Note: the PDK is modified. The flow below ran on IHP SG13G2 with a modified .lib file, in which the cells' delays, pin capacitances and power were randomly rescaled. The results are therefore not those of the original IHP SG13G2. The other PDK files (.lef, .gds, wire RC) are unchanged.

--- config.mk ---
export PLATFORM = ihp-sg13g2
export DESIGN_NAME = cia_cla_multiword_sequencer_flat
export DESIGN_NICKNAME = d
export VERILOG_FILES = /design/src/rtl/cia_cla_multiword_sequencer_if.sv /design/src/rtl/cia_cla_multiword_sequencer.sv /design/src/flat_wrapper.sv
export SDC_FILE = /design/constraint.sdc
export NUM_CORES = 1
export LEC_CHECK = 0
export BUFFER_PORTS_ARGS = -buffer_cell sg13g2_buf_2
export CORE_UTILIZATION = 45
export CTS_CLUSTER_SIZE = 5
export DETAILED_ROUTE_END_ITERATION = 7
export GPL_ROUTABILITY_DRIVEN = 0
export LIB_FILES = /design/modified/sg13g2_stdcell_typ_1p20V_25C.lib
export PLACE_DENSITY = 0.71
export SYNTH_ARGS = -nofsm -noshare
export SYNTH_HDL_FRONTEND = slang
export SYNTH_HIERARCHICAL = 1
export SYNTH_SLANG_ARGS = --single-unit
export TNS_END_PERCENT = 20
--- constraint.sdc ---
create_clock -name clk -period 2.83 [get_ports clk]
set_input_delay 0.4245 -clock clk [delete_from_list [all_inputs] [get_ports clk]]
set_output_delay 0.4245 -clock clk [all_outputs]
set_load 0.005 [all_outputs]
--- src/rtl/cia_cla_multiword_sequencer_if.sv ---
// Operand/result handshake bundle for the multiword carry-increment sequencer.
// The master drives operands and result acceptance. The slave (the sequencer) drives the result.
interface cia_cla_multiword_sequencer_if #(
  parameter int WIDTH = 16,
  parameter int WORDS = 2
);
  localparam int TW = WIDTH * WORDS;

  logic          in_valid;
  logic          in_ready;
  logic [TW-1:0] a;
  logic [TW-1:0] b;
  logic          carry_in;
  logic          out_valid;
  logic          out_ready;
  logic [TW-1:0] sum;
  logic          carry_out;
  logic          busy;

  modport master (
    output in_valid, a, b, carry_in, out_ready,
    input  in_ready, out_valid, sum, carry_out, busy
  );

  modport slave (
    input  in_valid, a, b, carry_in, out_ready,
    output in_ready, out_valid, sum, carry_out, busy
  );
endinterface

--- src/rtl/cia_cla_multiword_sequencer.sv ---
// Word-serial wide adder. One WIDTH-bit carry-increment adder is reused across
// WORDS cycles. The least-significant word is added first, and the carry is registered between slices.

// Lookahead group: local carries assume a carry-in of 0. The real group
// carry-in is then added as a single increment.
module cia_cla_group #(
  parameter int W = 4
) (
  input  logic [W-1:0] a,
  input  logic [W-1:0] b,
  input  logic         cin,
  output logic [W-1:0] sum,
  output logic         cout
);
  logic [W-1:0] g, p, s0;
  logic [W:0]   c;

  always_comb begin
    g    = a & b;
    p    = a ^ b;
    c    = '0;
    for (int i = 0; i < W; i++) c[i+1] = g[i] | (p[i] & c[i]);
    s0   = p ^ c[W-1:0];
  end

  // The increment can only ripple out of the group when every bit propagates.
  assign sum  = s0 + W'(cin);
  assign cout = c[W] | (cin & (&p));
endmodule

module carry_increment_adder_cla #(
  parameter int WIDTH = 16
) (
  input  logic [WIDTH-1:0] a,
  input  logic [WIDTH-1:0] b,
  input  logic             cin,
  output logic [WIDTH-1:0] sum,
  output logic             cout
);
  localparam int GW = 4;
  localparam int NG = (WIDTH + GW - 1) / GW;

  logic [NG:0] gc;
  assign gc[0] = cin;

  for (genvar g = 0; g < NG; g++) begin : g_grp
    localparam int LO = g * GW;
    localparam int GWI = (LO + GW <= WIDTH) ? GW : (WIDTH - LO);
    cia_cla_group #(.W(GWI)) u_grp (
      .a    (a[LO +: GWI]),
      .b    (b[LO +: GWI]),
      .cin  (gc[g]),
      .sum  (sum[LO +: GWI]),
      .cout (gc[g+1])
    );
  end

  assign cout = gc[NG];
endmodule

module cia_cla_multiword_sequencer #(
  parameter int WIDTH = 16,
  parameter int WORDS = 2
) (
  input  logic                          clk,
  input  logic                          rst_n,
  cia_cla_multiword_sequencer_if.slave  bus
);
  localparam int IW = (WORDS > 1) ? $clog2(WORDS) : 1;

  typedef enum logic [1:0] {IDLE, RUN, DONE} st_t;

  st_t                         st, st_nxt;
  logic [WORDS-1:0][WIDTH-1:0] a_r, b_r, sum_r;
  logic [IW-1:0]               idx;
  logic                        cy_r, cout_r;
  logic [WIDTH-1:0]            a_sl, b_sl, s_sl;
  logic                        c_sl, last, accept;

  assign accept = (st == IDLE) && bus.in_valid;
  assign last   = (idx == IW'(WORDS - 1));

  always_ff @(posedge clk or negedge rst_n) begin
    if (!rst_n) st <= IDLE;
    else        st <= st_nxt;
  end

  always_comb begin
    st_nxt = st;
    case (st)
      IDLE:    if (bus.in_valid)  st_nxt = RUN;
      RUN:     if (last)          st_nxt = DONE;
      DONE:    if (bus.out_ready) st_nxt = IDLE;
      default:                    st_nxt = IDLE;
    endcase
  end

  always_comb begin
    bus.in_ready  = (st == IDLE);
    bus.busy      = (st != IDLE);
    bus.out_valid = (st == DONE);
  end

  // Word select is a compare-per-word mux, so the index never exceeds the array bounds.
  always_comb begin
    a_sl = '0;
    b_sl = '0;
    for (int w = 0; w < WORDS; w++) begin
      if (idx == IW'(w)) begin
        a_sl = a_r[w];
        b_sl = b_r[w];
      end
    end
  end

  carry_increment_adder_cla #(.WIDTH(WIDTH)) u_add (
    .a    (a_sl),
    .b    (b_sl),
    .cin  (cy_r),
    .sum  (s_sl),
    .cout (c_sl)
  );

  always_ff @(posedge clk or negedge rst_n) begin
    if (!rst_n) begin
      a_r    <= '0;
      b_r    <= '0;
      idx    <= '0;
      cy_r   <= 1'b0;
      cout_r <= 1'b0;
    end else if (accept) begin
      a_r    <= bus.a;
      b_r    <= bus.b;
      cy_r   <= bus.carry_in;
      idx    <= '0;
    end else if (st == RUN) begin
      cy_r   <= c_sl;
      idx    <= last ? '0 : idx + 1'b1;
      if (last) cout_r <= c_sl;
    end
  end

  for (genvar w = 0; w < WORDS; w++) begin : g_sum
    always_ff @(posedge clk or negedge rst_n) begin
      if (!rst_n)                           sum_r[w] <= '0;
      else if (st == RUN && idx == IW'(w))  sum_r[w] <= s_sl;
    end
  end

  assign bus.sum       = sum_r;
  assign bus.carry_out = cout_r;
endmodule

--- src/flat_wrapper.sv ---
// flat-port wrapper written by rule: the top's interface ports become plain ports
module cia_cla_multiword_sequencer_flat 
#(
  parameter int WIDTH = 16,
  parameter int WORDS = 2
)
  (clk, rst_n, bus_in_valid, bus_a, bus_b, bus_carry_in, bus_out_ready, bus_in_ready, bus_out_valid, bus_sum, bus_carry_out, bus_busy);
  cia_cla_multiword_sequencer_if #(.WIDTH(WIDTH), .WORDS(WORDS)) bus_i ();
  input  logic clk;
  input  logic rst_n;
  input wire logic [$bits(bus_i.in_valid)-1:0] bus_in_valid;
  input wire logic [$bits(bus_i.a)-1:0] bus_a;
  input wire logic [$bits(bus_i.b)-1:0] bus_b;
  input wire logic [$bits(bus_i.carry_in)-1:0] bus_carry_in;
  input wire logic [$bits(bus_i.out_ready)-1:0] bus_out_ready;
  output wire logic [$bits(bus_i.in_ready)-1:0] bus_in_ready;
  output wire logic [$bits(bus_i.out_valid)-1:0] bus_out_valid;
  output wire logic [$bits(bus_i.sum)-1:0] bus_sum;
  output wire logic [$bits(bus_i.carry_out)-1:0] bus_carry_out;
  output wire logic [$bits(bus_i.busy)-1:0] bus_busy;
  assign bus_i.in_valid = bus_in_valid;
  assign bus_i.a = bus_a;
  assign bus_i.b = bus_b;
  assign bus_i.carry_in = bus_carry_in;
  assign bus_i.out_ready = bus_out_ready;
  assign bus_in_ready = bus_i.in_ready;
  assign bus_out_valid = bus_i.out_valid;
  assign bus_sum = bus_i.sum;
  assign bus_carry_out = bus_i.carry_out;
  assign bus_busy = bus_i.busy;
  cia_cla_multiword_sequencer #(.WIDTH(WIDTH), .WORDS(WORDS)) u_core (.clk(clk), .rst_n(rst_n), .bus(bus_i));
endmodule
--- ihp-sg13g2_excerpts/config.mk ---
# Some lines of ihp-sg13g2/config.mk
# The design's config.mk overrides what is set with ?=.
export DONT_USE_CELLS += \
sg13g2_lgcp_1 \
sg13g2_sighold \
sg13g2_slgcp_1 \
sg13g2_dfrbp_2
export IO_PLACER_V ?= Metal2
export IO_PLACER_H ?= Metal3
export CORE_MARGIN ?= 17.5
export PLACE_DENSITY ?= 0.65
export MIN_ROUTING_LAYER    ?= Metal2
export MAX_ROUTING_LAYER    ?= Metal5
--- ihp-sg13g2_excerpts/tech.lef ---
# Some lines of ihp-sg13g2/lef/sg13g2_tech.lef
LAYER Metal2
  TYPE ROUTING ;
  DIRECTION VERTICAL ;
  PITCH 0.48 ;
  WIDTH 0.20 ;
END Metal2
LAYER Metal3
  TYPE ROUTING ;
  DIRECTION HORIZONTAL ;
  PITCH 0.42 ;
  WIDTH 0.20 ;
END Metal3
LAYER Metal4
  TYPE ROUTING ;
  DIRECTION VERTICAL ;
  PITCH 0.48 ;
  WIDTH 0.20 ;
END Metal4
LAYER Metal5
  TYPE ROUTING ;
  DIRECTION HORIZONTAL ;
  PITCH 0.42 ;
  WIDTH 0.20 ;
END Metal5
# Some lines of ihp-sg13g2/lef/sg13g2_stdcell.lef
SITE CoreSite
  CLASS CORE ;
  SIZE 0.48 BY 3.78 ;
END CoreSite
--- ihp-sg13g2_excerpts/setRC.tcl ---
# Some lines of ihp-sg13g2/setRC.tcl
# Resistance in kohm and capacitance in pF, per um of wire. Final timing uses extracted values instead.
set_layer_rc -layer Metal2 -resistance 2.53519E-03 -capacitance 1.69121E-04
set_layer_rc -layer Metal3 -resistance 1.54329E-03 -capacitance 1.82832E-04
set_layer_rc -layer Metal4 -resistance 6.31424E-04 -capacitance 1.66454E-04
set_layer_rc -layer Metal5 -resistance 6.84051E-04 -capacitance 8.57431E-05
set_wire_rc -signal -resistance 2.07259E-03 -capacitance 1.73072E-04
set_wire_rc -clock -resistance 2.48603E-03 -capacitance 1.44812E-04
--- ihp-sg13g2_excerpts/modified/cells.lib ---
/* Modified .lib (not the original IHP SG13G2 values) */
/* Excerpt of the modified library that the flow read. Cells: for some kinds of gate, the type with
   the most total area after synthesis of run 1. It also covers part of the worst setup path after
   layout of run 1. Delay tables are given for some arcs of that path, cut to the rows and columns
   near its slews and loads. Where several tables fit an arc's edges, the slowest sets its delay;
   tables that set no delay on this path are left out. The other tables are samples, cut to their
   first index points. Other cells, attributes and tables are omitted. */
/* /design/modified/sg13g2_stdcell_typ_1p20V_25C.lib (modified) */
library (sg13g2_stdcell_typ_1p20V_25C) {
  delay_model : table_lookup;
  capacitive_load_unit (1,pf);
  leakage_power_unit : "1pW";
  time_unit : "1ns";
  voltage_unit : "1V";
  nom_voltage : 1.2;
  power_lut_template (POWER_7x7ds1) {
    variable_1 : input_transition_time;
    variable_2 : total_output_net_capacitance;
  }
  lu_table_template (TIMING_DELAY_7x7ds1) {
    variable_1 : input_net_transition;
    variable_2 : total_output_net_capacitance;
  }
  power_lut_template (passive_POWER_7x1ds1) {
    variable_1 : input_transition_time;
  }
  cell (sg13g2_a22oi_1) {
    area : 10.8486;
    cell_leakage_power : 262.455;
    pin (Y) {
      direction : "output";
      function : "!((A1*A2)+(B1*B2))";
      max_capacitance : 0.3;
      timing () {
        related_pin : "A1";
        timing_sense : negative_unate;
        timing_type : combinational;
        when : "(A2 * B1)";
        cell_fall (TIMING_DELAY_7x7ds1) {
          index_1 ("0.0186, 0.0966, 0.174");
          index_2 ("0.001, 0.0234");
          values ( \
            "0.0342564, 0.107546", \
            "0.0585864, 0.139916", \
            "0.0742794, 0.168722" \
          );
        }
      }
    }
    pin (A1) {
      direction : "input";
      capacitance : 0.00310361;
    }
    pin (A2) {
      direction : "input";
      capacitance : 0.00309569;
    }
    pin (B1) {
      direction : "input";
      capacitance : 0.00303787;
    }
    pin (B2) {
      direction : "input";
      capacitance : 0.00301539;
    }
  }
  cell (sg13g2_buf_1) {
    area : 7.2576;
    pin (X) {
      direction : "output";
      function : "A";
      max_capacitance : 0.3;
      timing () {
        related_pin : "A";
        timing_sense : positive_unate;
        timing_type : combinational;
        cell_rise (TIMING_DELAY_7x7ds1) {
          index_1 ("0.174, 0.3294");
          index_2 ("0.001, 0.0234");
          values ( \
            "0.112091, 0.184441", \
            "0.143541, 0.21892" \
          );
        }
      }
    }
    pin (A) {
      direction : "input";
      capacitance : 0.002535;
    }
  }
  cell (sg13g2_buf_16) {
    area : 45.36;
    cell_leakage_power : 3435.77;
    pin (X) {
      direction : "output";
      function : "A";
      max_capacitance : 4.8;
    }
    pin (A) {
      direction : "input";
      capacitance : 0.0190959;
    }
  }
  cell (sg13g2_dfrbpq_1) {
    area : 48.9888;
    cell_leakage_power : 811.72;
    pin (Q) {
      direction : "output";
      function : "IQ";
      max_capacitance : 0.3;
    }
    pin (CLK) {
      direction : "input";
      capacitance : 0.00232653;
      internal_power () {
        rise_power (passive_POWER_7x1ds1) {
          index_1 ("0.0186, 0.0966, 0.174");
          values ( \
            "0.0130352, 0.0125794, 0.0126105" \
          );
        }
      }
    }
    pin (D) {
      direction : "input";
      capacitance : 0.00119248;
    }
    pin (RESET_B) {
      direction : "input";
      capacitance : 0.00427279;
    }
    ff (IQ,IQN) {
      clear : "RESET_B'";
      clocked_on : "CLK";
      next_state : "D";
    }
  }
  cell (sg13g2_dfrbpq_2) {
    area : 50.8032;
    pin (Q) {
      direction : "output";
      function : "IQ";
      max_capacitance : 0.6;
      timing () {
        related_pin : "CLK";
        timing_sense : non_unate;
        timing_type : rising_edge;
        cell_rise (TIMING_DELAY_7x7ds1) {
          index_1 ("0.0186, 0.0966, 0.174");
          index_2 ("0.001, 0.0468, 0.078");
          values ( \
            "0.144032, 0.205751, 0.243211", \
            "0.176324, 0.238035, 0.275467", \
            "0.198415, 0.260112, 0.297509" \
          );
        }
      }
    }
    pin (CLK) {
      direction : "input";
      capacitance : 0.00233441;
    }
    pin (D) {
      direction : "input";
      capacitance : 0.00119556;
    }
    pin (RESET_B) {
      direction : "input";
      capacitance : 0.0043098;
    }
    ff (IQ,IQN) {
      clear : "RESET_B'";
      clocked_on : "CLK";
      next_state : "D";
    }
  }
  cell (sg13g2_inv_1) {
    area : 5.4432;
    cell_leakage_power : 148.688;
    pin (Y) {
      direction : "output";
      function : "!(A)";
      max_capacitance : 0.3;
      timing () {
        related_pin : "A";
        timing_sense : negative_unate;
        timing_type : combinational;
        cell_rise (TIMING_DELAY_7x7ds1) {
          index_1 ("0.0186, 0.0966, 0.174");
          index_2 ("0.001, 0.0234");
          values ( \
            "0.0215929, 0.0891417", \
            "0.0418251, 0.133748", \
            "0.0519323, 0.169082" \
          );
        }
      }
    }
    pin (A) {
      direction : "input";
      capacitance : 0.0030395;
    }
  }
  cell (sg13g2_mux2_1) {
    area : 18.144;
    cell_leakage_power : 650.335;
    pin (X) {
      direction : "output";
      function : "(!S*A0)+(S*A1)";
      max_capacitance : 0.3;
      timing () {
        related_pin : "A1";
        timing_sense : positive_unate;
        timing_type : combinational;
        cell_fall (TIMING_DELAY_7x7ds1) {
          index_1 ("0.0186, 0.0966");
          index_2 ("0.001, 0.0234, 0.039");
          values ( \
            "0.0882641, 0.156309, 0.190449", \
            "0.117094, 0.186038, 0.220356" \
          );
        }
      }
      internal_power () {
        related_pin : "S";
        rise_power (POWER_7x7ds1) {
          index_1 ("0.0186, 0.0966");
          index_2 ("0.001, 0.0234, 0.039");
          values ( \
            "0.00707988, 0.00737675, 0.0073982", \
            "0.00700864, 0.00729045, 0.007336" \
          );
        }
      }
    }
    pin (A0) {
      direction : "input";
      capacitance : 0.00325324;
    }
    pin (A1) {
      direction : "input";
      capacitance : 0.00337499;
    }
    pin (S) {
      direction : "input";
      capacitance : 0.00590886;
    }
  }
  cell (sg13g2_nand2_1) {
    area : 7.2576;
    cell_leakage_power : 119.431;
    pin (Y) {
      direction : "output";
      function : "!(A*B)";
      max_capacitance : 0.3;
      timing () {
        related_pin : "A";
        timing_sense : negative_unate;
        timing_type : combinational;
        cell_rise (TIMING_DELAY_7x7ds1) {
          index_1 ("0.0186, 0.0966, 0.174");
          index_2 ("0.001, 0.0234");
          values ( \
            "0.0199918, 0.0764371", \
            "0.0384609, 0.113971", \
            "0.0476778, 0.143711" \
          );
        }
      }
    }
    pin (A) {
      direction : "input";
      capacitance : 0.00320338;
    }
    pin (B) {
      direction : "input";
      capacitance : 0.00330571;
    }
  }
  cell (sg13g2_nor2_1) {
    area : 7.2576;
    cell_leakage_power : 228.04;
    pin (Y) {
      direction : "output";
      function : "!(A+B)";
      max_capacitance : 0.3;
      timing () {
        related_pin : "A";
        timing_sense : negative_unate;
        timing_type : combinational;
        cell_rise (TIMING_DELAY_7x7ds1) {
          index_1 ("0.0186, 0.0966");
          index_2 ("0.001, 0.0234, 0.039");
          values ( \
            "0.0281051, 0.115854, 0.176006", \
            "0.0439591, 0.136707, 0.197061" \
          );
        }
      }
    }
    pin (A) {
      direction : "input";
      capacitance : 0.0026758;
    }
    pin (B) {
      direction : "input";
      capacitance : 0.00256877;
    }
  }
  cell (sg13g2_o21ai_1) {
    area : 9.072;
    cell_leakage_power : 184.894;
    pin (Y) {
      direction : "output";
      function : "!((A1+A2)*B1)";
      max_capacitance : 0.3;
      timing () {
        related_pin : "A2";
        timing_sense : negative_unate;
        timing_type : combinational;
        cell_rise (TIMING_DELAY_7x7ds1) {
          index_1 ("0.0186, 0.0966, 0.174");
          index_2 ("0.001, 0.0234");
          values ( \
            "0.0596535, 0.220691", \
            "0.0896553, 0.257032", \
            "0.110713, 0.292531" \
          );
        }
      }
    }
    pin (A1) {
      direction : "input";
      capacitance : 0.00370871;
    }
    pin (A2) {
      direction : "input";
      capacitance : 0.00367466;
    }
    pin (B1) {
      direction : "input";
      capacitance : 0.00353059;
    }
  }
  cell (sg13g2_or3_2) {
    area : 14.5152;
    cell_leakage_power : 252.17;
    pin (X) {
      direction : "output";
      function : "(A+B+C)";
      max_capacitance : 0.6;
      timing () {
        related_pin : "A";
        timing_sense : positive_unate;
        timing_type : combinational;
        cell_rise (TIMING_DELAY_7x7ds1) {
          index_1 ("0.0186, 0.0966, 0.174");
          index_2 ("0.001, 0.0468");
          values ( \
            "0.0558515, 0.111095", \
            "0.0886838, 0.144457", \
            "0.112207, 0.169501" \
          );
        }
      }
    }
    pin (A) {
      direction : "input";
      capacitance : 0.00206855;
    }
    pin (B) {
      direction : "input";
      capacitance : 0.00201723;
    }
    pin (C) {
      direction : "input";
      capacitance : 0.00191737;
    }
  }
  cell (sg13g2_xnor2_1) {
    area : 14.5152;
    cell_leakage_power : 467.441;
    pin (Y) {
      direction : "output";
      function : "!(A^B)";
      max_capacitance : 0.3;
      timing () {
        related_pin : "B";
        timing_sense : positive_unate;
        timing_type : combinational;
        when : "A";
        cell_fall (TIMING_DELAY_7x7ds1) {
          index_1 ("0.0186, 0.0966");
          index_2 ("0.001, 0.0234, 0.039");
          values ( \
            "0.0517967, 0.117497, 0.163305", \
            "0.0748498, 0.142287, 0.188253" \
          );
        }
      }
      internal_power () {
        related_pin : "B";
        rise_power (POWER_7x7ds1) {
          index_1 ("0.0186, 0.0966");
          index_2 ("0.001, 0.0234, 0.039");
          values ( \
            "0.0102615, 0.0102189, 0.00998606", \
            "0.00982654, 0.0100299, 0.00998048" \
          );
        }
      }
    }
    pin (A) {
      direction : "input";
      capacitance : 0.00449743;
    }
    pin (B) {
      direction : "input";
      capacitance : 0.00407065;
    }
  }
}
(results with the modified .lib)
The excerpt's cells in the synthesized netlist of run 1 --
Cells by type:
- dfrbpq_1 | number 101, area 4947.9 sq um
- mux2_1 | number 125, area 2268.0 sq um
- xnor2_1 | number 32, area 464.5 sq um
- buf_16 | number 7, area 317.5 sq um
- a22oi_1 | number 12, area 130.2 sq um
- o21ai_1 | number 14, area 127.0 sq um
- nor2_1 | number 10, area 72.6 sq um
- nand2_1 | number 9, area 65.3 sq um
- inv_1 | number 5, area 27.2 sq um
- or3_2 | number 1, area 14.5 sq um
- other types (14) | number 45, area 571.5 sq um
- all cells | number 361, area 9006.2 sq um

Cell delays on the worst setup path of the routed design of run 1 --
Loads are pin plus wire capacitance. Wire resistance can move a delay away from a plain table lookup.
Launch: path kind register to register, clock arrival at the launching flip-flop 0.3321 ns
Arc by arc:
- dfrbpq_2 | timing arc CLK->Q, edges rise->rise, wire delay to the input 0.0000 ns, input slew 0.0314 ns, fanout 7, load 0.0427 pF, arc delay 0.2053 ns, output arrival 0.5374 ns
- mux2_1 | timing arc S->X, edges rise->fall, wire delay to the input 0.0005 ns, input slew 0.0828 ns, fanout 4, load 0.0226 pF, arc delay 0.2086 ns, output arrival 0.7465 ns
- o21ai_1 | timing arc A2->Y, edges fall->rise, wire delay to the input 0.0005 ns, input slew 0.0852 ns, fanout 2, load 0.0102 pF, arc delay 0.1534 ns, output arrival 0.9004 ns
- a21oi_2 | timing arc A1->Y, edges rise->fall, wire delay to the input 0.0001 ns, input slew 0.1392 ns, fanout 3, load 0.0151 pF, arc delay 0.0853 ns, output arrival 0.9857 ns
- o21ai_1 | timing arc A2->Y, edges fall->rise, wire delay to the input 0.0002 ns, input slew 0.0603 ns, fanout 1, load 0.0038 pF, arc delay 0.0960 ns, output arrival 1.0820 ns
- a21oi_1 | timing arc A1->Y, edges rise->fall, wire delay to the input 0.0000 ns, input slew 0.0795 ns, fanout 4, load 0.0181 pF, arc delay 0.1093 ns, output arrival 1.1913 ns
- o21ai_1 | timing arc A2->Y, edges fall->rise, wire delay to the input 0.0001 ns, input slew 0.0963 ns, fanout 2, load 0.0136 pF, arc delay 0.1835 ns, output arrival 1.3750 ns
- a21oi_2 | timing arc A1->Y, edges rise->fall, wire delay to the input 0.0002 ns, input slew 0.1715 ns, fanout 3, load 0.0148 pF, arc delay 0.0920 ns, output arrival 1.4672 ns
- o21ai_1 | timing arc A2->Y, edges fall->rise, wire delay to the input 0.0002 ns, input slew 0.0639 ns, fanout 1, load 0.0041 pF, arc delay 0.0999 ns, output arrival 1.5673 ns
- a21oi_1 | timing arc A1->Y, edges rise->fall, wire delay to the input 0.0000 ns, input slew 0.0830 ns, fanout 4, load 0.0197 pF, arc delay 0.1166 ns, output arrival 1.6840 ns
- o21ai_1 | timing arc A1->Y, edges fall->rise, wire delay to the input 0.0002 ns, input slew 0.1036 ns, fanout 4, load 0.0172 pF, arc delay 0.2183 ns, output arrival 1.9025 ns
- a21oi_2 | timing arc A1->Y, edges rise->fall, wire delay to the input 0.0001 ns, input slew 0.2048 ns, fanout 3, load 0.0138 pF, arc delay 0.0955 ns, output arrival 1.9981 ns
- o21ai_1 | timing arc A2->Y, edges fall->rise, wire delay to the input 0.0001 ns, input slew 0.0660 ns, fanout 1, load 0.0041 pF, arc delay 0.1010 ns, output arrival 2.0992 ns
- a21oi_1 | timing arc A1->Y, edges rise->fall, wire delay to the input 0.0000 ns, input slew 0.0836 ns, fanout 4, load 0.0185 pF, arc delay 0.1124 ns, output arrival 2.2117 ns
- o21ai_1 | timing arc A1->Y, edges fall->rise, wire delay to the input 0.0002 ns, input slew 0.0985 ns, fanout 3, load 0.0154 pF, arc delay 0.2033 ns, output arrival 2.4151 ns
- buf_1 | timing arc A->X, edges rise->rise, wire delay to the input 0.0000 ns, input slew 0.1875 ns, fanout 2, load 0.0075 pF, arc delay 0.1359 ns, output arrival 2.5511 ns
- a21o_1 | timing arc A2->X, edges rise->rise, wire delay to the input 0.0001 ns, input slew 0.0482 ns, fanout 1, load 0.0052 pF, arc delay 0.0852 ns, output arrival 2.6364 ns
- a22oi_1 | timing arc A1->Y, edges rise->fall, wire delay to the input 0.0001 ns, input slew 0.0280 ns, fanout 1, load 0.0045 pF, arc delay 0.0488 ns, output arrival 2.6853 ns
- xnor2_1 | timing arc B->Y, edges fall->fall, wire delay to the input 0.0000 ns, input slew 0.0423 ns, fanout 2, load 0.0089 pF, arc delay 0.0821 ns, output arrival 2.7674 ns
- mux2_1 | timing arc A1->X, edges fall->fall, wire delay to the input 0.0001 ns, input slew 0.0515 ns, fanout 1, load 0.0018 pF, arc delay 0.1028 ns, output arrival 2.8704 ns
At the end point: data arrival time 2.8704 ns, data required time 3.0650 ns, slack 0.1946 ns

(results with the modified .lib)
==> results of run 1 <==
[state kept, by name (all words and copies together), names as in the netlist]
signal / count
u_core/a_r: 32
u_core/b_r: 32
u_core/bus.sum: 32
u_core/st: 2
u_core/bus.carry_out: 1
u_core/cy_r: 1
u_core/idx: 1
[timing repair]
action	4_1_cts	5_1_grt
pin swaps	1	4
endpoints found under the setup margin	1	8
gates resized for setup	0	1
setup buffers	1	2
[logic make-up after synthesis]
family	after synthesis	synth area share, %
and+or+nand+nor	30	2.78
muxes	129	26.1
DFF	101	54.9
xor gates and xnor gates	32	5.16
AOI/OAI and AO/OA	48	5.70
buffers and inverters	21	5.36
[synthesized netlist by cell type, types with 2 or more instances]
cell / count / area, um2
o21ai_1: 14 / 127
buf_2: 3 / 27.2
nand2b_1: 5 / 45.4
mux2_1: 125 / 2270
mux2_2: 4 / 79.8
buf_16: 7 / 318
buf_8: 3 / 70.8
xnor2_1: 32 / 464
nand2_1: 9 / 65.3
inv_1: 5 / 27.2
buf_4: 2 / 29.0
dfrbpq_1: 101 / 4950
nor2b_1: 2 / 18.1
a22oi_1: 12 / 130
a21o_1: 8 / 102
a21oi_1: 9 / 81.6
a21oi_2: 4 / 58.1
nor2_1: 10 / 72.6
[layout make-up]
class                           instances  share of cell area [%]
Sequential cell                       101                    46.6
Clock buffer                           28                    7.81
Multi-Input combinational cell        239                    33.7
Inverter                                6                   0.359
Timing Repair Buffer                  143                    11.5
[layout by cell type, fill, tap and decap left out, drive strengths merged]
master    n
nor2b     2
a221oi    1
o21ai    14
inv       6
buf     171
or3       1
nor2     10
a21o      8
a21oi    13
or2       1
dfrbpq  101
nand3b    1
nand2    10
mux2    129
nand2b    5
a22oi    12
xnor2    32
[final timing paths]
path / start / to / slack, ns / cells past startpoint
max: u_core/idx / u_core/bus.sum[15] / 0.19 / 19
max in group asynchronous: rst_n / u_core/b_r[0] / 1.76 / 4
max reg2reg: u_core/idx / u_core/bus.sum[15] / 0.19 / 19
min in group asynchronous: rst_n / u_core/bus.sum[13] / 0.33 / 1
min reg2reg: u_core/bus.sum[16] / u_core/bus.sum[16] / 0.27 / 1
min: bus_a[28] / u_core/a_r[28] / 0.27 / 2
[critical path, cell delays in order (launching register included)]
cell and delay [ns]:
dfrbpq_2 0.21, mux2_1 0.21, o21ai_1 0.15, a21oi_2 0.09
o21ai_1 0.10, a21oi_1 0.11, o21ai_1 0.18, a21oi_2 0.09
o21ai_1 0.10, a21oi_1 0.12, o21ai_1 0.22, a21oi_2 0.10
o21ai_1 0.10, a21oi_1 0.11, o21ai_1 0.20, buf_1 0.14
a21o_1 0.09, a22oi_1 0.05, xnor2_1 0.08, mux2_1 0.10
[routing by layer]
layer | GRT usage [%] | vias up | share of wire [%]
Metal1 | - | 1677 | -
Metal2 | 15.7 | 1348 | 51
Metal3 | 11.6 | 53 | 47
Metal4 | 0.0436 | 0 | 1.7
Metal5 | 0 | - | 0
[stage by stage]
stage,cell area (um2),utilization [%],setup slack [ns]
after global placement,9770,49.5,0.202
after global routing,10600,53.8,0.00131
after floorplan,9010,-,0.208
after detailed placement,9770,49.5,0.00482
final,10600,53.8,0.195
after CTS,10600,53.7,0.0516
==> metrics.md, run 1 <==
| Metric | Value |
|---|---|
| Post-Syn Area | 0.00901 mm2 |
| # hold bufs at CTS | 0 |
| Yosys warnings | 9 |
| Synthesized net count | 430 |
| Clock-pin slew on the worst setup and hold paths | roughly 0.030 ns |
| Vias in the first global route | 3461 |
| Final Instance Count excl. Fillers | a little over 500 |
| Max-fanout violation count | 1 |
| Tcrit/Tclk final | 93.1% |
| WHS | 0.268 ns |
| Die Span Y | 176 um |
| Synthesized area per cell | 24.9 um2 |
| Violated checks | fanout limit |
| Flops & latches, synth | slightly above 100 |
| Row cnt | 37 |
| Taps Inserted | 0 |
| Vias | approximately 3100 |
| Kind of critical path | reg -> reg |
| Total global-route track usage | 6.74% |
| Initial antenna violation count | 0 |
| Metal4 WL | 263 um |
| Largest fanout on the critical path | 7 |
| Worst path required time | just over 3 ns |
| Final WL | 15400 um |
| Drt initial violations | 134 |
| Die area | about 0.031 mm2 |
| Mapped Cells | 361 |
| Core area | 0.0197 mm2 |
| N_diodes | 0 |
| Setup_tns | 0 ns |
| Worst-Margin Slew | 0.307 ns |
| Clock Root Buffer | buf_8 |
| Clk Latency, worst-skew pair | 0.34 ns |
| DRC viols | 0 |
| Fillers | roughly 1100 |
| Fmax | 379 MHz |
| Largest net degree at the start of global routing | 17 |
| Outcome | finished, violations left |
| Final setup vio count | 0 |
| Post-DR vias/cell | 5.95 |
| Worst hold path type | in -> reg |
| Startpoint types | flip-flop |
| Sequential cell area | 0.00495 mm2 |
| Clock sink total | 101 |
| Layout overhead on the synthesized area | 17.9% |
| Max_cap viols | 0 |
| Top FF cell, synth | dfrbpq_1 |
| Multi-input gate area | around 0.0036 mm2 |
| Die Span X | 176 um |
| Max_slew headroom | between 80% and 90% |
| Starting density of the core | 45.6% |
| Maximum clock path buffer count | 2 |
| Critical path arrival | approximately 2.9 ns |
| Post-synthesis sequential area ratio | 54.9% |
| Cts bufs inserted | 17 |
| H-tree depth | 4 |
| Share of cells above drive strength 1 | 25.9% |
| Final ANT Viol Nets | 0 |
| Grt total ovfl | 0 |
| Clock Skew | 0.00409 ns |
| Netlist cell types | 24 |
| Routed WL per cell | 29.8 um |
| Metal2 WL | 7920 um |
| Cell Count Post-Placement | approximately 490 |
| TritonCTS clock tree | done |
| Port Buffers | approximately 100 |
| Fin. Hold Viols | 0 |
| Final Critical Period | 2.64 ns |
| First-pass GRT wire length | 23300 um |
| Dpl hpwl | ~13000 um |
| Fin nets | 577 |
| Slew Viols, Final | 0 |
| Metal3 Wirelength | 7230 um |
| Critical Path Sink Type | flip-flop |
| Drt first pass iters | 4 |
| I/O Pins | 105 |
| RSZ-0062 raised after global routing | false |
Power of run 1 is left out: the tool's default activity adds up to more than one toggle a clock period on the data nets, which glitch-free logic cannot reach.
==> run 2, diff against run 1 <==
PLACE_DENSITY = 0.68   (was 0.71)
clock period = 3.2 ns   (was 2.83 ns; I/O delays follow)
(results with the modified .lib)
==> metrics.md, run 2 (same netlist as run 1, synthesis figures left out) <==
| Metric | Value |
|---|---|
| Max incr delay on CP | about 0.25 ns |
| Maximum clock path buffer count | 2 |
| Final ANT Viol Nets | 0 |
| Post-DR vias/cell | 6.02 |
| # hold bufs at CTS | 0 |
| RSZ-0062 raised after global routing | false |
| Layout overhead on the synthesized area | 17.5% |
| CP max stage cell | mux2_1 |
| Worst hold path type | reg -> reg |
| H-tree depth | 4 |
| Max_cap viols | 0 |
| Max-fanout violation count | 1 |
| Final WL | around 16000 um |
| Outcome | finished, violations left |
| Row cnt | 37 |
| Fin. Hold Viols | 0 |
| Final setup vio count | 0 |
| Leading cell type in the layout, fill and taps excluded | mux2_1 |
| Drt initial violations | 109 |
| N_diodes | 0 |
| Metal3 Wirelength | 7420 um |
| Critical path arrival | 3.11 ns |
| DRC viols | 0 |
| Violated checks | fanout limit |
| Kind of critical path | reg -> reg |
| Clock-pin slew on the worst setup and hold paths | around 0.03 ns |
| Die Span Y | between 150 and 200 um |
| Vias | 3084 |
| Drt first pass iters | 4 |
| Fmax | 347 MHz |
| Cell chain of the critical path | buf_1 -> mux2_1 -> a22oi_1 -> a21oi_2 -> o21ai_1 -> a21oi_1 -> o21ai_1 -> a21oi_2 -> o21ai_1 -> a21oi_1 -> o21ai_1 -> a21oi_2 -> o21ai_1 -> a21oi_1 -> o21ai_1 -> a21oi_2 -> o21ai_1 -> a21oi_1 -> o21ai_1 -> a221oi_1 |
| Slew Viols, Final | 0 |
| First-pass GRT wire length | around 24000 um |
| Clk Latency, worst-skew pair | 0.34 ns |
| Largest net degree at the start of global routing | 17 |
| Setup_tns | 0 ns |
| Taps Inserted | 0 |
| Worst path required time | about 3.4 ns |
| Critical Path Sink Type | flip-flop |
| Worst hold stages | 1 |
| Clock Root Buffer | buf_8 |
| Vias in the first global route | 3444 |
| Fin nets | ~570 |
| Clock Skew | 0.0104 ns |
| Metal4 WL | 136 um |
| Clock sink total | 101 |
| Post_cts resized | 0 |
| Share of cells above drive strength 1 | 26.2% |
| Setup bufs post-CTS | 0 |
| Startpoint types | flip-flop |
| Crit path top cell by count | o21ai_1 |
| Dpl hpwl | 12600 um |
| Core area | 0.0197 mm2 |
| Cts bufs inserted | 17 |
| Tcrit/Tclk final | 90.1% |
| Die area | 0.0311 mm2 |
| Max_slew headroom | 87.1% |
| Worst-Margin Slew | between 0.3 and 0.4 ns |
| Routed WL per cell | 30.6 um |
| Final Critical Period | roughly 2.9 ns |
| Grt total ovfl | 0 |
| Most frequent cells in the layout | mux2_1 (125), buf_2 (105), dfrbpq_1 (101) |
| I/O Pins | 105 |
| Total global-route track usage | about 6.9% |
| Metal2 WL | 8110 um |
| R2R cell count | 20 |
| Largest fanout on the critical path | 7 |
| Port Buffers | 104 |
| Starting density of the core | 45.6% |
| Initial antenna violation count | 0 |
| TritonCTS clock tree | done |
| Die Span X | 176 um |
-- run 2: cell types whose count changed in the layout (fill, tap and decap cells not counted), sizes merged --
cell / previous run / this run
buf: 171 / 166
-- run 2: worst paths after layout --
kind                                         start                 end  slack [ns]
worst max-delay path                    u_core/idx         u_core/cy_r        0.32
worst min-delay path            u_core/bus.sum[14]  u_core/bus.sum[14]        0.28
worst max register to register          u_core/idx         u_core/cy_r        0.32
worst min register to register  u_core/bus.sum[14]  u_core/bus.sum[14]        0.28
max in group asynchronous                    rst_n       u_core/a_r[3]        2.03
min in group asynchronous                    rst_n  u_core/bus.sum[25]        0.39
-- run 2: metal layers --
layer / up-vias / global-route usage, % / part of all wire, %
Metal5: - / 0 / 0
Metal4: 0 / 0 / 0.87
Metal3: 40 / 11.8 / 47
Metal2: 1379 / 16.3 / 52
Metal1: 1665 / - / -
-- run 2: cell type report --
cell class / count / area, um2
Multi-Input combinational cell: 239 / 3580
Clock buffer: 28 / 829
Fill cell: 1048 / 9150
Sequential cell: 101 / 4950
Inverter: 6 / 38.1
Timing Repair Buffer: 138 / 1190
-- run 2: worst max-delay path, delay by kind of cell (launching register included) --
family,cells,cell delay [ns]
AOI/OAI and AO/OA,18,2.15
buffers and inverters,1,0.22
DFF,1,0.17
muxes,1,0.25
-- run 2: per-stage QoR --
step	area (um2)	hold WS [ns]	instances	util (%)	setup WS, ns
4_1_cts	10600	0.278	512	53.6	0.330
6_report	10600	0.275	512	53.6	0.316
2_1_floorplan	9010	0.232	361	-	0.578
3_3_place_gp	9750	0.270	484	49.4	0.505
3_5_place_dp	9750	0.270	484	49.4	0.336
5_1_grt	10600	0.281	512	53.6	0.0259
Power of run 2 is left out for the same reason.
==> run 3, diff against run 2 <==
MAX_ROUTING_LAYER = Metal4   (was unset)
(results with the modified .lib)
==> metrics.md, run 3 (same netlist as run 1, synthesis figures left out) <==
| Metric | Value |
|---|---|
| Clock sink total | 101 |
| Setup bufs post-CTS | 0 |
| Critical Path Sink Type | flip-flop |
| Cts bufs inserted | 17 |
| Grt total ovfl | 0 |
| Multi-input gate area | 0.00358 mm2 |
| Fillers | ~1000 |
| Post-layout util | 53.6% |
| Vias in the first global route | 3439 |
| Startpoint types | flip-flop |
| Vias | 3105 |
| H-tree depth | 4 |
| Kind of critical path | reg -> reg |
| Max incr delay on CP | 0.25 ns |
| Metal4 WL | 216 um |
| N_diodes | 0 |
| Critical path arrival | 3.11 ns |
| Final ANT Viol Nets | 0 |
| Core area | 0.0197 mm2 |
| Dpl hpwl | 12600 um |
| Clock Skew | 0.00933 ns |
| Row cnt | 37 |
| WHS | approximately 0.28 ns |
| Final WL | 15700 um |
| Starting density of the core | a little under half |
| Routed WL per cell | 30.6 um |
| Post_cts resized | 0 |
| Crit path top cell by count | o21ai_1 |
| Clock-pin slew on the worst setup and hold paths | 0.03 ns |
| Max Used Layer | Metal4 |
| Final Critical Period | 2.88 ns |
| Setup_tns | 0 ns |
| RSZ-0062 raised after global routing | false |
| Fmax | 347 MHz |
| Fin. Hold Viols | 0 |
| Worst hold path type | reg -> reg |
| Drt initial violations | 114 |
| Slew Viols, Final | 0 |
| Maximum clock path buffer count | 2 |
| Share of cells above drive strength 1 | 26.2% |
| Final setup vio count | 0 |
| I/O Pins | 105 |
| Tcrit/Tclk final | 90.1% |
| Worst-Margin Slew | 0.325 ns |
| Initial antenna violation count | 0 |
| Max_cap viols | 0 |
| Most frequent cells in the layout | mux2_1 (125), buf_2 (105), dfrbpq_1 (101) |
| Die area | 0.0311 mm2 |
| Metal2 WL | 8050 um |
| Fin nets | 572 |
| DRC viols | 0 |
| Max-fanout violation count | 1 |
| Cell Count Post-Placement | roughly 480 |
| Worst path required time | 3.43 ns |
| Leading cell type in the layout, fill and taps excluded | mux2_1 |
| TritonCTS clock tree | done |
| Post-DR vias/cell | about 6 |
| CP max stage cell | mux2_1 |
| Largest net degree at the start of global routing | 17 |
| Cell chain of the critical path | buf_1 -> mux2_1 -> a22oi_1 -> a21oi_2 -> o21ai_1 -> a21oi_1 -> o21ai_1 -> a21oi_2 -> o21ai_1 -> a21oi_1 -> o21ai_1 -> a21oi_2 -> o21ai_1 -> a21oi_1 -> o21ai_1 -> a21oi_2 -> o21ai_1 -> a21oi_1 -> o21ai_1 -> a221oi_1 |
| Max_slew headroom | 87.0% |
| Taps Inserted | 0 |
| First-pass GRT wire length | 23900 um |
| Metal3 Wirelength | roughly 7400 um |
| Drt first pass iters | 4 |
| Sequential cell area | 0.00495 mm2 |
| Outcome | finished, violations left |
| Layout overhead on the synthesized area | 17.5% |
| Clk Latency, worst-skew pair | 0.34 ns |
| Final Instance Count excl. Fillers | 512 |
| Clock Root Buffer | buf_8 |
| Largest fanout on the critical path | 7 |
| Total global-route track usage | 9.61% |
| Port Buffers | 104 |
| Die Span Y | 176 um |
| Violated checks | fanout limit |
| # hold bufs at CTS | 0 |
| Die Span X | 176 um |
run 3: cell counts in the layout (fill, tap and decap cells not counted):
No cell type changed its count.
run 3: per-layer routing:
metal	vias up	GRT usage [%]
Metal5	-	-
Metal4	0	0
Metal3	47	11.7
Metal2	1395	16.6
Metal1	1663	-
run 3: final timing paths:
path / startpoint / end / slack (ns) / cells past startpoint
worst max-delay path: u_core/idx / u_core/cy_r / 0.32 / 20
worst max register to register: u_core/idx / u_core/cy_r / 0.32 / 20
worst min register to register: u_core/bus.sum[14] / u_core/bus.sum[14] / 0.28 / 1
worst min-delay path: u_core/bus.sum[14] / u_core/bus.sum[14] / 0.28 / 1
min in group asynchronous: rst_n / u_core/bus.sum[25] / 0.39 / 1
max in group asynchronous: rst_n / u_core/a_r[3] / 2.03 / 4
run 3: layout make-up:
class | count | area share [%]
Sequential cell | 101 | 46.8
Multi-Input combinational cell | 239 | 33.8
Timing Repair Buffer | 138 | 11.3
Clock buffer | 28 | 7.83
Inverter | 6 | 0.360
run 3: critical path, delay by kind of cell, from the launching register on:
family,cells,cell delay [ns]
compound gates,18,2.14
mux,1,0.25
buf+inv,1,0.22
flops,1,0.17
run 3: stage by stage:
step | setup slack (ns) | instance area, um2
floorplan | 0.578 | 9010
global placement | 0.505 | 9750
detailed placement | 0.336 | 9750
CTS | 0.330 | 10600
global route | 0.0369 | 10600
finish | 0.318 | 10600
Power of run 3 is left out for the same reason.
